`src/rtl/ctrl_pkg.sv`:
```
// Shared encodings for the multicycle processor control path: FSM states,
// instruction opcodes/functs, ALU function selects and ALU-op classes.
package ctrl_pkg;

    typedef enum logic [3:0] {
        S_FETCH    = 4'd0,
        S_DECODE   = 4'd1,
        S_MEMADR   = 4'd2,
        S_MEMREAD  = 4'd3,
        S_MEMWB    = 4'd4,
        S_MEMWRITE = 4'd5,
        S_EXECUTE  = 4'd6,
        S_ALUWB    = 4'd7,
        S_BRANCH   = 4'd8,
        S_ADDIEX   = 4'd9,
        S_ADDIWB   = 4'd10,
        S_JUMP     = 4'd11
    } state_t;

    localparam logic [5:0] OP_RTYPE = 6'b000000;
    localparam logic [5:0] OP_LW    = 6'b100011;
    localparam logic [5:0] OP_SW    = 6'b101011;
    localparam logic [5:0] OP_BEQ   = 6'b000100;
    localparam logic [5:0] OP_ADDI  = 6'b001000;
    localparam logic [5:0] OP_J     = 6'b000010;

    localparam logic [5:0] FUNCT_ADD = 6'b100000;
    localparam logic [5:0] FUNCT_SUB = 6'b100010;
    localparam logic [5:0] FUNCT_AND = 6'b100100;
    localparam logic [5:0] FUNCT_OR  = 6'b100101;
    localparam logic [5:0] FUNCT_SLT = 6'b101010;
    localparam logic [5:0] FUNCT_MUL = 6'b011000;

    localparam logic [2:0] ALU_AND = 3'b000;
    localparam logic [2:0] ALU_OR  = 3'b001;
    localparam logic [2:0] ALU_ADD = 3'b010;
    localparam logic [2:0] ALU_MUL = 3'b011;
    localparam logic [2:0] ALU_SUB = 3'b110;
    localparam logic [2:0] ALU_SLT = 3'b111;

    localparam logic [1:0] ALUOP_ADD   = 2'b00;
    localparam logic [1:0] ALUOP_SUB   = 2'b01;
    localparam logic [1:0] ALUOP_FUNCT = 2'b10;

endpackage

```
`src/rtl/alu_decoder.sv`:
```
// Maps the FSM's ALU-op class and the R-type funct field to the ALU
// function select; flags functs the ALU cannot execute.
module alu_decoder
    import ctrl_pkg::*;
#(
    parameter bit MUL_EN = 1'b1
) (
    input  logic [1:0] aluop,
    input  logic [5:0] funct,
    output logic [2:0] alu_control,
    output logic       legal
);

    // funct decode only matters for ALUOP_FUNCT; fixed ops are always legal
    always_comb begin
        alu_control = ALU_ADD;
        legal       = 1'b1;
        case (aluop)
            ALUOP_ADD: alu_control = ALU_ADD;
            ALUOP_SUB: alu_control = ALU_SUB;
            ALUOP_FUNCT: begin
                case (funct)
                    FUNCT_ADD: alu_control = ALU_ADD;
                    FUNCT_SUB: alu_control = ALU_SUB;
                    FUNCT_AND: alu_control = ALU_AND;
                    FUNCT_OR:  alu_control = ALU_OR;
                    FUNCT_SLT: alu_control = ALU_SLT;
                    FUNCT_MUL: begin
                        alu_control = MUL_EN ? ALU_MUL : ALU_AND;
                        legal       = MUL_EN;
                    end
                    default: begin
                        alu_control = ALU_AND;
                        legal       = 1'b0;
                    end
                endcase
            end
            default: alu_control = ALU_AND;
        endcase
    end

endmodule

```
`src/rtl/multicycle_control_unit.sv`:
```
// Main control FSM of the multicycle processor: sequences fetch, decode,
// execute, memory and writeback, and drives the datapath selects/enables.
//
//   state         | meaning
//   --------------+--------------------------------------------------
//   FETCH    (0)  | read instr at PC, PC+4 -> PC when memory ready
//   DECODE   (1)  | branch target -> ALUOut, dispatch on op
//   MEMADR   (2)  | A + sign-ext imm -> ALUOut (lw/sw address)
//   MEMREAD  (3)  | read data at ALUOut, wait for memory ready
//   MEMWB    (4)  | data register -> rt
//   MEMWRITE (5)  | write B at ALUOut, wait for memory ready
//   EXECUTE  (6)  | R-type ALU operation
//   ALUWB    (7)  | ALUOut -> rd
//   BRANCH   (8)  | A - B, PC <- ALUOut when zero
//   ADDIEX   (9)  | A + sign-ext imm
//   ADDIWB   (10) | ALUOut -> rt
//   JUMP     (11) | PC <- jump target
//   12..15        | unreachable; FETCH muxes, no enables, back to FETCH
module multicycle_control_unit
    import ctrl_pkg::*;
#(
    parameter bit         MUL_EN      = 1'b1,
    parameter logic [3:0] RESET_STATE = 4'd0
) (
    input  logic       clk,
    input  logic       reset,
    input  logic [5:0] op,
    input  logic [5:0] funct,
    input  logic       zero,
    input  logic       mem_ready,
    output logic       iord,
    output logic       alu_src_a,
    output logic [1:0] alu_src_b,
    output logic [2:0] alu_control,
    output logic [1:0] pc_src,
    output logic       mem_to_reg,
    output logic       reg_dst,
    output logic       ir_write,
    output logic       mem_write,
    output logic       reg_write,
    output logic       pc_en,
    output logic       illegal_instr,
    output logic [3:0] state_o
);

    state_t     state_q;
    state_t     state_d;
    logic [1:0] aluop;
    logic       use_alu;
    logic [2:0] dec_control;
    logic       dec_legal;
    logic       ir_write_raw;
    logic       mem_write_raw;
    logic       reg_write_raw;
    logic       pc_write;
    logic       branch;
    logic       illegal_raw;

    alu_decoder #(.MUL_EN(MUL_EN)) u_alu_decoder (
        .aluop      (aluop),
        .funct      (funct),
        .alu_control(dec_control),
        .legal      (dec_legal)
    );

    // State register; reset returns to FETCH, abandoning any instruction
    always_ff @(posedge clk) begin
        if (reset) state_q <= state_t'(RESET_STATE);
        else       state_q <= state_d;
    end

    // ALU-op class per state, kept apart from the main decode so the
    // decoder result feeds back without a combinational self-loop
    always_comb begin
        aluop   = ALUOP_ADD;
        use_alu = 1'b0;
        case (state_q)
            S_DECODE, S_MEMADR, S_ADDIEX: use_alu = 1'b1;
            S_EXECUTE: begin
                aluop   = ALUOP_FUNCT;
                use_alu = 1'b1;
            end
            S_BRANCH: begin
                aluop   = ALUOP_SUB;
                use_alu = 1'b1;
            end
            S_MEMREAD, S_MEMWB, S_MEMWRITE, S_ALUWB, S_ADDIWB, S_JUMP: use_alu = 1'b0;
            default: use_alu = 1'b1;
        endcase
    end

    // Next-state and datapath controls; unused selects stay 0
    always_comb begin
        state_d       = S_FETCH;
        iord          = 1'b0;
        alu_src_a     = 1'b0;
        alu_src_b     = 2'b00;
        pc_src        = 2'b00;
        mem_to_reg    = 1'b0;
        reg_dst       = 1'b0;
        ir_write_raw  = 1'b0;
        mem_write_raw = 1'b0;
        reg_write_raw = 1'b0;
        pc_write      = 1'b0;
        branch        = 1'b0;
        illegal_raw   = 1'b0;
        alu_control   = use_alu ? dec_control : 3'b000;
        case (state_q)
            S_FETCH: begin
                alu_src_b = 2'b01;
                if (mem_ready) begin
                    ir_write_raw = 1'b1;
                    pc_write     = 1'b1;
                    state_d      = S_DECODE;
                end else begin
                    state_d = S_FETCH;
                end
            end
            S_DECODE: begin
                alu_src_b = 2'b11;
                case (op)
                    OP_LW, OP_SW: state_d = S_MEMADR;
                    OP_RTYPE:     state_d = S_EXECUTE;
                    OP_BEQ:       state_d = S_BRANCH;
                    OP_ADDI:      state_d = S_ADDIEX;
                    OP_J:         state_d = S_JUMP;
                    default:      illegal_raw = 1'b1;
                endcase
            end
            S_MEMADR: begin
                alu_src_a = 1'b1;
                alu_src_b = 2'b10;
                state_d   = (op == OP_LW) ? S_MEMREAD : S_MEMWRITE;
            end
            S_MEMREAD: begin
                iord    = 1'b1;
                state_d = mem_ready ? S_MEMWB : S_MEMREAD;
            end
            S_MEMWB: begin
                mem_to_reg    = 1'b1;
                reg_write_raw = 1'b1;
            end
            S_MEMWRITE: begin
                iord          = 1'b1;
                mem_write_raw = 1'b1;
                state_d       = mem_ready ? S_FETCH : S_MEMWRITE;
            end
            S_EXECUTE: begin
                alu_src_a = 1'b1;
                if (dec_legal) state_d = S_ALUWB;
                else           illegal_raw = 1'b1;
            end
            S_ALUWB: begin
                reg_dst       = 1'b1;
                reg_write_raw = 1'b1;
            end
            S_BRANCH: begin
                alu_src_a = 1'b1;
                pc_src    = 2'b01;
                branch    = 1'b1;
            end
            S_ADDIEX: begin
                alu_src_a = 1'b1;
                alu_src_b = 2'b10;
                state_d   = S_ADDIWB;
            end
            S_ADDIWB: reg_write_raw = 1'b1;
            S_JUMP: begin
                pc_src   = 2'b10;
                pc_write = 1'b1;
            end
            default: alu_src_b = 2'b01;
        endcase
    end

    assign ir_write      = ir_write_raw & ~reset;
    assign mem_write     = mem_write_raw & ~reset;
    assign reg_write     = reg_write_raw & ~reset;
    assign pc_en         = (pc_write | (branch & zero)) & ~reset;
    assign illegal_instr = illegal_raw & ~reset;
    assign state_o       = state_q;

endmodule

```
`config.mk`:
```
export PLATFORM = ihp-sg13g2
export DESIGN_NAME = multicycle_control_unit
export DESIGN_NICKNAME = d
export VERILOG_FILES = /design/src/rtl/ctrl_pkg.sv /design/src/rtl/alu_decoder.sv /design/src/rtl/multicycle_control_unit.sv
export SDC_FILE = /design/constraint.sdc
export NUM_CORES = 1
export LEC_CHECK = 0
export BUFFER_PORTS_ARGS = -buffer_cell sg13g2_buf_4
export CAP_MARGIN = 20
export CORE_AREA = 25 25 88 91
export CTS_CLUSTER_DIAMETER = 200
export CTS_CLUSTER_SIZE = 7
export DETAILED_ROUTE_END_ITERATION = 8
export DIE_AREA = 0 0 113 116
export HOLD_SLACK_MARGIN = 0.03
export SYNTH_ARGS = -nofsm -noshare
export SYNTH_HDL_FRONTEND = slang
export SYNTH_HIERARCHICAL = 1
export SYNTH_SLANG_ARGS = --single-unit
```
`constraint.sdc`:
```
create_clock -name clk -period 1.7 [get_ports clk]
set_clock_uncertainty 0.1 [all_clocks]
set_input_delay 0.17 -clock clk [delete_from_list [all_inputs] [get_ports clk]]
set_output_delay 0.17 -clock clk [all_outputs]
set_load 0.05 [all_outputs]
```
==> flow_metrics.py, run 1 <==
metrics = {
    "job": {
        "max_cap_viol_count": 0,
    },
    "layout": {
        "fin_util_pct": 47.4,
        "fill_cells": 258,
        "largest_register_ffs": 4,
        "fin_cells": 162,
        "drive_above_1_share_pct": 30.9,
        "multi_input_area_um2": 1020,
        "final_net_count": 180,
        "n_antenna_cell": 0,
        "stdcell_area_um2": 1900,
        "seq_area_um2": 198,
        "area_delta_synth_final_pct": 44.6,
    },
    "hold_path": {
        "hold_class": "input port to flop",
    },
    "drt": {
        "wl_um": 3930,
        "drc": 0,
        "vias_per_cell": 5.72,
        "vias": 926,
        "first_pass_iters": 4,
        "drt_iter0_markers": 78,
        "wl_per_cell_um": 24.3,
        "ant_nets": 0,
    },
    "clocking": {
        "cts.clk_slew.worst_paths_ns": 0.03,
        "clk_latency_ns": 0.14,
        "clock-sinks": 4,
        "cts-buffers-inserted": 3,
        "cts_root_buf": "buf_2",
        "cts_tree": "done",
        "clk_path_buf_depth": 2,
        "htreeDepth": 1,
    },
    "yosys": {
        "syn_area_um2": 1320,
        "ys_seq_area_share_pct": 14.9,
        "synth_warnings": 4,
        "syn_inst": 114,
        "ys_types": 32,
        "syn_avg_cell_area_um2": 11.5,
        "dominantRegCellSynth": "dfrbpq_1",
        "ys_ff_latch": 4,
    },
    "placement": {
        "dp.cells": 156,
        "placedInstanceArea_um2": 1840,
        "gp_congestion": 0.509,
        "post-dp-hpwl_um": 3340,
        "io_buffers": 35,
        "pre_cts_ws_ns": 0.148,
    },
    "worst_setup_path": {
        "cp_max_fo": 4,
        "critPathBufInv": 2,
        "cpMaxStageDelayCell": "dfrbpq_1",
        "critPathKind": "flop to output pin",
        "slowest_delay_ns": 0.19,
        "cp.arrival_ns": 1.30,
        "crit_family": "simple AND/OR/NAND/NOR gates",
        "cp-start-kind": "flop",
        "required_ns": 1.43,
        "cp_cell_sequence": "inv_1 -> nand2_1 -> nor2_1 -> nor2b_2 -> nand3_1 -> nor4_2 -> a21o_1 -> buf_4",
        "endpoint_kind": "output pin",
    },
    "timing": {
        "worst_slack_ns": 0.126,
        "maxSlewViolCount": 0,
        "rsz0062_at_grt": "false",
        "relSlewSlack_pct": 92.7,
        "period_minus_slack_ns": 1.57,
        "clock.fmax_mhz": 635,
        "setup_viol": 0,
        "worst_slew_pin_slew_ns": 0.184,
        "drv_fanout": 0,
        "fin_crit_sh_pct": 92.6,
        "fin_setup_tns_ns": 0,
        "finalHoldViolCount": 0,
    },
    "power": {
        "p_per_area_nw_per_um2": 150,
        "p_leak_nw": 141,
        "vdd_drop_max_v": 0.00218,
    },
    "floorplanning": {
        "die_h_um": 116,
        "start_util_pct": 32.8,
        "core_um2": 4010,
        "io_pins": 36,
        "die_area_um2": 13100,
        "taps": 0,
        "fp-row-count": 17,
        "fp.dieW_um": 113,
    },
    "grt": {
        "grt_start_max_net_pins": 9,
        "grtUsageTotal_pct": 4.08,
        "grt_pass1_wl_um": 6060,
        "grt_pass1_vias": 925,
        "grt_antenna_before_repair": 0,
        "overflow": 0,
    },
    "outcome": {
        "status": "completed",
    },
}
[cells in the final DEF, fill, tap and decap left out, types with 2 or more instances in the layout]
cell      count
buf_4        35
o21ai_1      15
buf_1        14
nor2_1        9
nor3_1        8
a21oi_1       7
nand2_1       6
nor2b_1       6
nand3_1       6
a21o_1        5
inv_1         4
nor4_2        4
tiehi         4
nand2b_1      3
and2_1        3
or2_1         3
a22oi_1       3
buf_2         3
dfrbpq_1      3
nor2b_2       3
nand2_2       2
xnor2_1       2
nor4_1        2
nand3b_1      2
mux2_1        2
nand4_1       2
[where the power goes]
group	total, W	internal, W	switching (W)
Clock	0.0000584	0.0000344	0.0000239
Combinational	0.0000957	0.0000424	0.0000532
Sequential	0.000131	0.000130	0.000000741
[synthesized netlist by cell type, types with 4 or more instances]
master / number / share of area (%)
o21ai_1: 15 / 10
nor2_1: 9 / 5.0
nor3_1: 8 / 5.5
a21oi_1: 7 / 4.8
nor2b_1: 7 / 4.8
nand2_1: 6 / 3.3
nand3_1: 6 / 4.1
a21o_1: 5 / 4.8
dfrbpq_1: 4 / 15
inv_1: 4 / 1.7
nor4_1: 4 / 3.3
[worst min-delay path, stage by stage]
cell     delay (ns)
buf_4          0.07
or3_1          0.10
a21oi_1        0.07
[per-stage QoR]
step,total power [W],hold WS [ns]
floorplan,0.000183,0.202
global placement,0.000226,0.238
detailed placement,0.000227,0.259
CTS,0.000285,0.197
global route,0.000301,0.213
finish,0.000285,0.201
[cell families after synthesis]
logic type,after synthesis,share of synthesized area [%]
and+or+nand+nor,62,45.7
AOI/OAI and AO/OA,31,23.6
buffers and inverters,11,9.24
DFF,4,14.9
xor gates and xnor gates,3,3.31
muxes,2,2.76
other,1,0.552
[final timing paths]
path	from	end	slack, ns	depth (start not counted)
setup / recovery	state_o[3]	illegal_instr	0.13	8
hold / removal	op[4]	state_o[3]	0.20	3
setup reg to reg	state_o[3]	state_o[2]	0.27	10
hold reg to reg	state_o[3]	state_o[3]	0.27	2
[area by class of cell]
type	instances	share of cell area [%]
flip-flops and latches	4	10.4
tie cells	4	1.53
inverters	4	1.15
repair buffers	49	32.1
multi-input cells	98	53.4
clock buffers	3	1.43
[routing by layer]
layer	wire (µm)	vias up	global-route usage, %
Metal1	-	500	-
Metal5	0	-	0
Metal3	1460	29	5.35
Metal2	2360	397	11.6
Metal4	110	0	0
[repair_timing]
item | in CTS | in global routing
hold endpoints to repair | 0 | 0
gates resized for setup | 0 | 3
endpoints found under the setup margin | 0 | 2
hold buffers | 0 | 0
setup buffers | 0 | 3
Note: power is estimated with default switching activity, not from simulation.
==> inputs of run 2 (changes only) <==
CELL_PAD_IN_SITES_DETAIL_PLACEMENT = 0   (was default)
CELL_PAD_IN_SITES_GLOBAL_PLACEMENT = 1   (was default)
PLACE_DENSITY_LB_ADDON = 0.1   (was default)
==> run 2 against run 1 <==
  * Final area down 0.48%
  * Count of clock-buffer cells in the layout unchanged
  * Global-route usage about the same
  * Combinational power about the same
  * Largest power group unchanged
  * Utilization down 0.23 points
  * Register-to-register slack better by 0.02 ns
  * Total power up 1.0%
  * Sequential cell count unchanged
  * Critical path type unchanged
==> flow_metrics.py, run 2 (synthesis results as in run 1) <==
metrics = {
    "worst_setup_path": {
        "endpoint_kind": "output pin",
        "cpMaxStageDelayCell": "dfrbpq_1",
        "cp_max_fo": 4,
        "cp-start-kind": "flop",
        "cp_cell_sequence": "inv_1 -> nand2_1 -> nor2_1 -> nor2b_2 -> nand3_1 -> nor4_1 -> a21o_1 -> buf_4",
        "critPathKind": "flop to output pin",
        "required_ns": 1.43,
        "cp.arrival_ns": 1.28,
        "slowest_delay_ns": 0.18,
    },
    "hold_path": {
        "hold_class": "input port to flop",
    },
    "placement": {
        "io_buffers": 35,
        "post-dp-hpwl_um": 3400,
        "placedInstanceArea_um2": 1850,
        "gp_congestion": 0.489,
        "pre_cts_ws_ns": 0.244,
        "dp.cells": 158,
    },
    "timing": {
        "period_minus_slack_ns": 1.55,
        "drv_fanout": 0,
        "setup_viol": 0,
        "fin_crit_sh_pct": 91.1,
        "rsz0062_at_grt": "false",
        "clock.fmax_mhz": 646,
        "fin_setup_tns_ns": 0,
        "relSlewSlack_pct": 93.0,
        "worst_slew_pin_slew_ns": 0.176,
        "worst_slack_ns": 0.151,
        "finalHoldViolCount": 0,
        "maxSlewViolCount": 0,
    },
    "clocking": {
        "clock-sinks": 4,
        "post-cts-setup-buffer-count": 0,
        "cts.clk_slew.worst_paths_ns": 0.03,
        "cts_tree": "done",
        "post_cts_resized": 0,
        "clk_path_buf_depth": 2,
        "cts-buffers-inserted": 3,
        "cts_root_buf": "buf_2",
        "clk_latency_ns": 0.14,
        "htreeDepth": 1,
        "hold_buffers": 0,
    },
    "power": {
        "switching_power_w": 0.0000807,
        "swShare_pct": 28.1,
        "internal_power_w": 0.000207,
        "total_power_w": 0.000288,
        "clockPowerShare_pct": 21.5,
        "p_comb_share_pct": 33.2,
        "p_leak_nw": 140,
        "p_per_area_nw_per_um2": 152,
        "vdd_drop_max_v": 0.00151,
        "pwr-share-seq_pct": 45.3,
    },
    "floorplanning": {
        "fp.dieW_um": 113,
        "core_um2": 4010,
        "die_h_um": 116,
        "die_area_um2": 13100,
        "io_pins": 36,
        "start_util_pct": 32.8,
        "taps": 0,
        "fp-row-count": 17,
    },
    "drt": {
        "wl_per_cell_um": 24.1,
        "drt_iter0_markers": 36,
        "vias": 947,
        "first_pass_iters": 4,
        "vias_per_cell": 5.88,
        "drt-metal2-wl_um": 2170,
        "drc": 0,
        "wl_metal4_um": 80,
        "wl_um": 3880,
        "ant_nets": 0,
        "dr_wl_metal3_um": 1620,
    },
    "grt": {
        "grt_pass1_vias": 934,
        "grt_start_max_net_pins": 9,
        "grtUsageTotal_pct": 4.09,
        "overflow": 0,
        "grt_antenna_before_repair": 0,
        "grt_pass1_wl_um": 6100,
    },
    "layout": {
        "largest_register_ffs": 4,
        "final_common_cell": "buf_4",
        "mostFrequentLayoutCells": "buf_4 (35), o21ai_1 (15), buf_1 (13)",
        "n_antenna_cell": 0,
        "multi_input_area_um2": 1020,
        "drive_above_1_share_pct": 30.4,
        "final_net_count": 179,
        "seq_area_um2": 196,
        "stdcell_area_um2": 1890,
        "fin_cells": 161,
        "area_delta_synth_final_pct": 43.9,
        "fill_cells": 270,
    },
    "outcome": {
        "status": "completed",
    },
    "job": {
        "max_cap_viol_count": 0,
    },
}
run 2: changes by cell type in the layout (fill, tap and decap cells not counted), sizes merged:
cell	delta
buf	-1
run 2: path summary, 6_finish.rpt:
check                           cells after the start            end  startpoint  slack, ns
worst min-delay path                                3     state_o[3]       op[4]       0.18
worst max-delay path                                8  illegal_instr  state_o[3]       0.15
worst max register to register                     10     state_o[2]  state_o[3]       0.29
worst min register to register                      2     state_o[3]  state_o[3]       0.26
run 2: per-layer routing:
metal,global-route usage (%),vias up,share of wire [%]
Metal1,-,496,-
Metal2,10.6,429,56
Metal3,6.19,20,42
Metal4,0,2,2.1
Metal5,0,-,0.13
run 2: critical path, delay by kind of cell (launching register included):
kind	cells	cell delay (ns)
buf+inv	2	0.19
flops	1	0.18
compound gates	1	0.11
simple gates	5	0.65
run 2: cell type report:
class	count	share of cell area [%]
Inverter	4	1.15
Tie cell	4	1.53
Sequential cell	4	10.4
Clock buffer	3	1.44
Multi-Input combinational cell	98	53.7
Timing Repair Buffer	48	31.8
run 2: through the flow:
stage,utilization (%),hold WS [ns]
floorplan,-,0.202
global placement,46.2,0.232
detailed placement,46.2,0.250
CTS,46.8,0.185
global route,47.2,0.203
finish,47.2,0.182
run 2: power groups by stage:
stage,Clock [W],Combinational (W),Sequential (W)
after floorplan,0,0.0000481,0.000135
after global placement,0,0.0000951,0.000132
after detailed placement,0,0.0000955,0.000132
after CTS,0.0000612,0.0000958,0.000130
after global routing,0.0000647,0.000104,0.000130
final,0.0000619,0.0000954,0.000130
==> inputs of run 3 (changes only) <==
SKIP_CTS_REPAIR_TIMING = 1   (was default)
SKIP_LAST_GASP = 1   (was default)
clock period = 1.6 ns   (was 1.7 ns; I/O delays follow)
==> run 3 against run 2 <==
  * Sequential power grew 8%
  * Via count shrank 2.7%
  * Routed wire length shrank 1.3%
  * Sequential cell count is the same
  * Count of clock-buffer cells in the layout is the same
  * Die area is the same
  * Setup slack lost 0.025 ns
  * Final cell count grew 1.9%
  * Largest cell class unchanged
==> flow_metrics.py, run 3 (synthesis results as in run 1) <==
metrics = {
    "worst_setup_path": {
        "required_ns": 1.34,
        "rrSetupSlack_ns": 0.18,
        "critPathKind": "flop to output pin",
        "endpoint_kind": "output pin",
        "cp.arrival_ns": 1.21,
        "cp-start-kind": "flop",
        "crit_path_start": "state_o[0]",
        "ff2ff_path_depth": 11,
        "r2r-start": "state_o[0]",
        "cp_max_fo": 4,
    },
    "clocking": {
        "htreeDepth": 1,
        "clk_latency_ns": 0.13,
        "cts_root_buf": "buf_2",
        "cts-buffers-inserted": 3,
        "cts_tree": "done",
        "clk_path_buf_depth": 2,
        "clock-sinks": 4,
        "cts.clk_slew.worst_paths_ns": 0.03,
    },
    "floorplanning": {
        "fp.dieW_um": 113,
        "start_util_pct": 32.8,
        "io_pins": 36,
        "taps": 0,
        "die_area_um2": 13100,
        "die_h_um": 116,
        "fp-row-count": 17,
        "core_um2": 4010,
    },
    "drt": {
        "drc": 0,
        "vias": 921,
        "wl_um": 3830,
        "ant_nets": 0,
        "wl_per_cell_um": 23.3,
        "vias_per_cell": 5.62,
        "drt_iter0_markers": 45,
        "first_pass_iters": 4,
    },
    "layout": {
        "n_antenna_cell": 0,
        "final_common_cell": "buf_4",
        "fin_util_pct": 48.0,
        "fill_cells": 272,
        "drive_above_1_share_pct": 32.9,
        "area_delta_synth_final_pct": 46.3,
        "fin_cells": 164,
        "final_net_count": 182,
        "mostFrequentLayoutCells": "buf_4 (35), buf_1 (16), o21ai_1 (15)",
        "largest_register_ffs": 4,
    },
    "timing": {
        "clock.fmax_mhz": 679,
        "fin_crit_sh_pct": 92.1,
        "setup_viol": 0,
        "worst_slew_pin_slew_ns": 0.176,
        "period_minus_slack_ns": 1.47,
        "relSlewSlack_pct": 93.0,
        "maxSlewViolCount": 0,
        "drv_fanout": 0,
        "finalHoldViolCount": 0,
    },
    "grt": {
        "grtUsageTotal_pct": 4.19,
        "overflow": 0,
        "grt_pass1_vias": 964,
        "grt_start_max_net_pins": 9,
        "grt_pass1_wl_um": 6170,
        "grt_antenna_before_repair": 0,
    },
    "hold_path": {
        "hold_class": "input port to flop",
        "hold_path_depth": 3,
        "hold_start": "op[4]",
    },
    "job": {
        "max_cap_viol_count": 0,
    },
    "placement": {
        "gp_congestion": 0.502,
        "post-dp-hpwl_um": 3370,
        "io_buffers": 35,
        "dp.cells": 159,
    },
    "power": {
        "p_per_area_nw_per_um2": 157,
        "p_leak_nw": 138,
        "vdd_drop_max_v": 0.00171,
    },
    "outcome": {
        "status": "completed",
    },
}
[run 3: cell type report]
cell class                      instances  area, µm²  share of cell area [%]
Clock buffer                            3       27.2                    1.41
Inverter                                4       23.6                    1.23
Multi-Input combinational cell         98       1020                    53.1
Sequential cell                         4        200                    10.4
Tie cell                                4       29.0                    1.51
Timing Repair Buffer                   51        624                    32.4
[run 3: per-stage QoR]
stage / setup TNS [ns] / setup WS [ns] / power [W] / area [µm²] / hold WS, ns
3_5_place_dp: 0 / 0.135 / 0.000242 / 1860 / 0.268
6_report: 0 / 0.127 / 0.000303 / 1930 / 0.180
4_1_cts: -0.0244 / -0.0244 / 0.000305 / 1890 / 0.181
5_1_grt: -0.000193 / -0.000193 / 0.000323 / 1930 / 0.168
2_1_floorplan: 0 / 0.0150 / 0.000195 / 1350 / 0.192
3_3_place_gp: 0 / 0.173 / 0.000241 / 1860 / 0.256
[run 3: worst paths after layout]
check / end
worst max-delay path: alu_control[0]
worst max register to register: state_o[2]
worst min register to register: state_o[3]
worst min-delay path: state_o[3]
[run 3: power by group]
group          switching [W]  internal (W)   total, W
sequential        0.00000106      0.000139   0.000140
combinational      0.0000562     0.0000454   0.000102
clock              0.0000247     0.0000365  0.0000614
total              0.0000819      0.000220   0.000303
[run 3: layer usage]
metal,GRT usage (%),vias to the layer above,routed length [µm]
Metal5,0,-,0
Metal4,0,0,44
Metal3,6.61,14,1550
Metal2,10.5,403,2230
Metal1,-,504,-
[run 3: worst max-delay path, stage by stage (launching register included)]
cell	delay, ns
dfrbpq_2	0.19
inv_1	0.08
nand2_2	0.08
nor2_2	0.08
nor2b_2	0.14
buf_1	0.09
nand2_1	0.05
a21o_1	0.11
o21ai_1	0.04
and2_1	0.11
buf_4	0.12
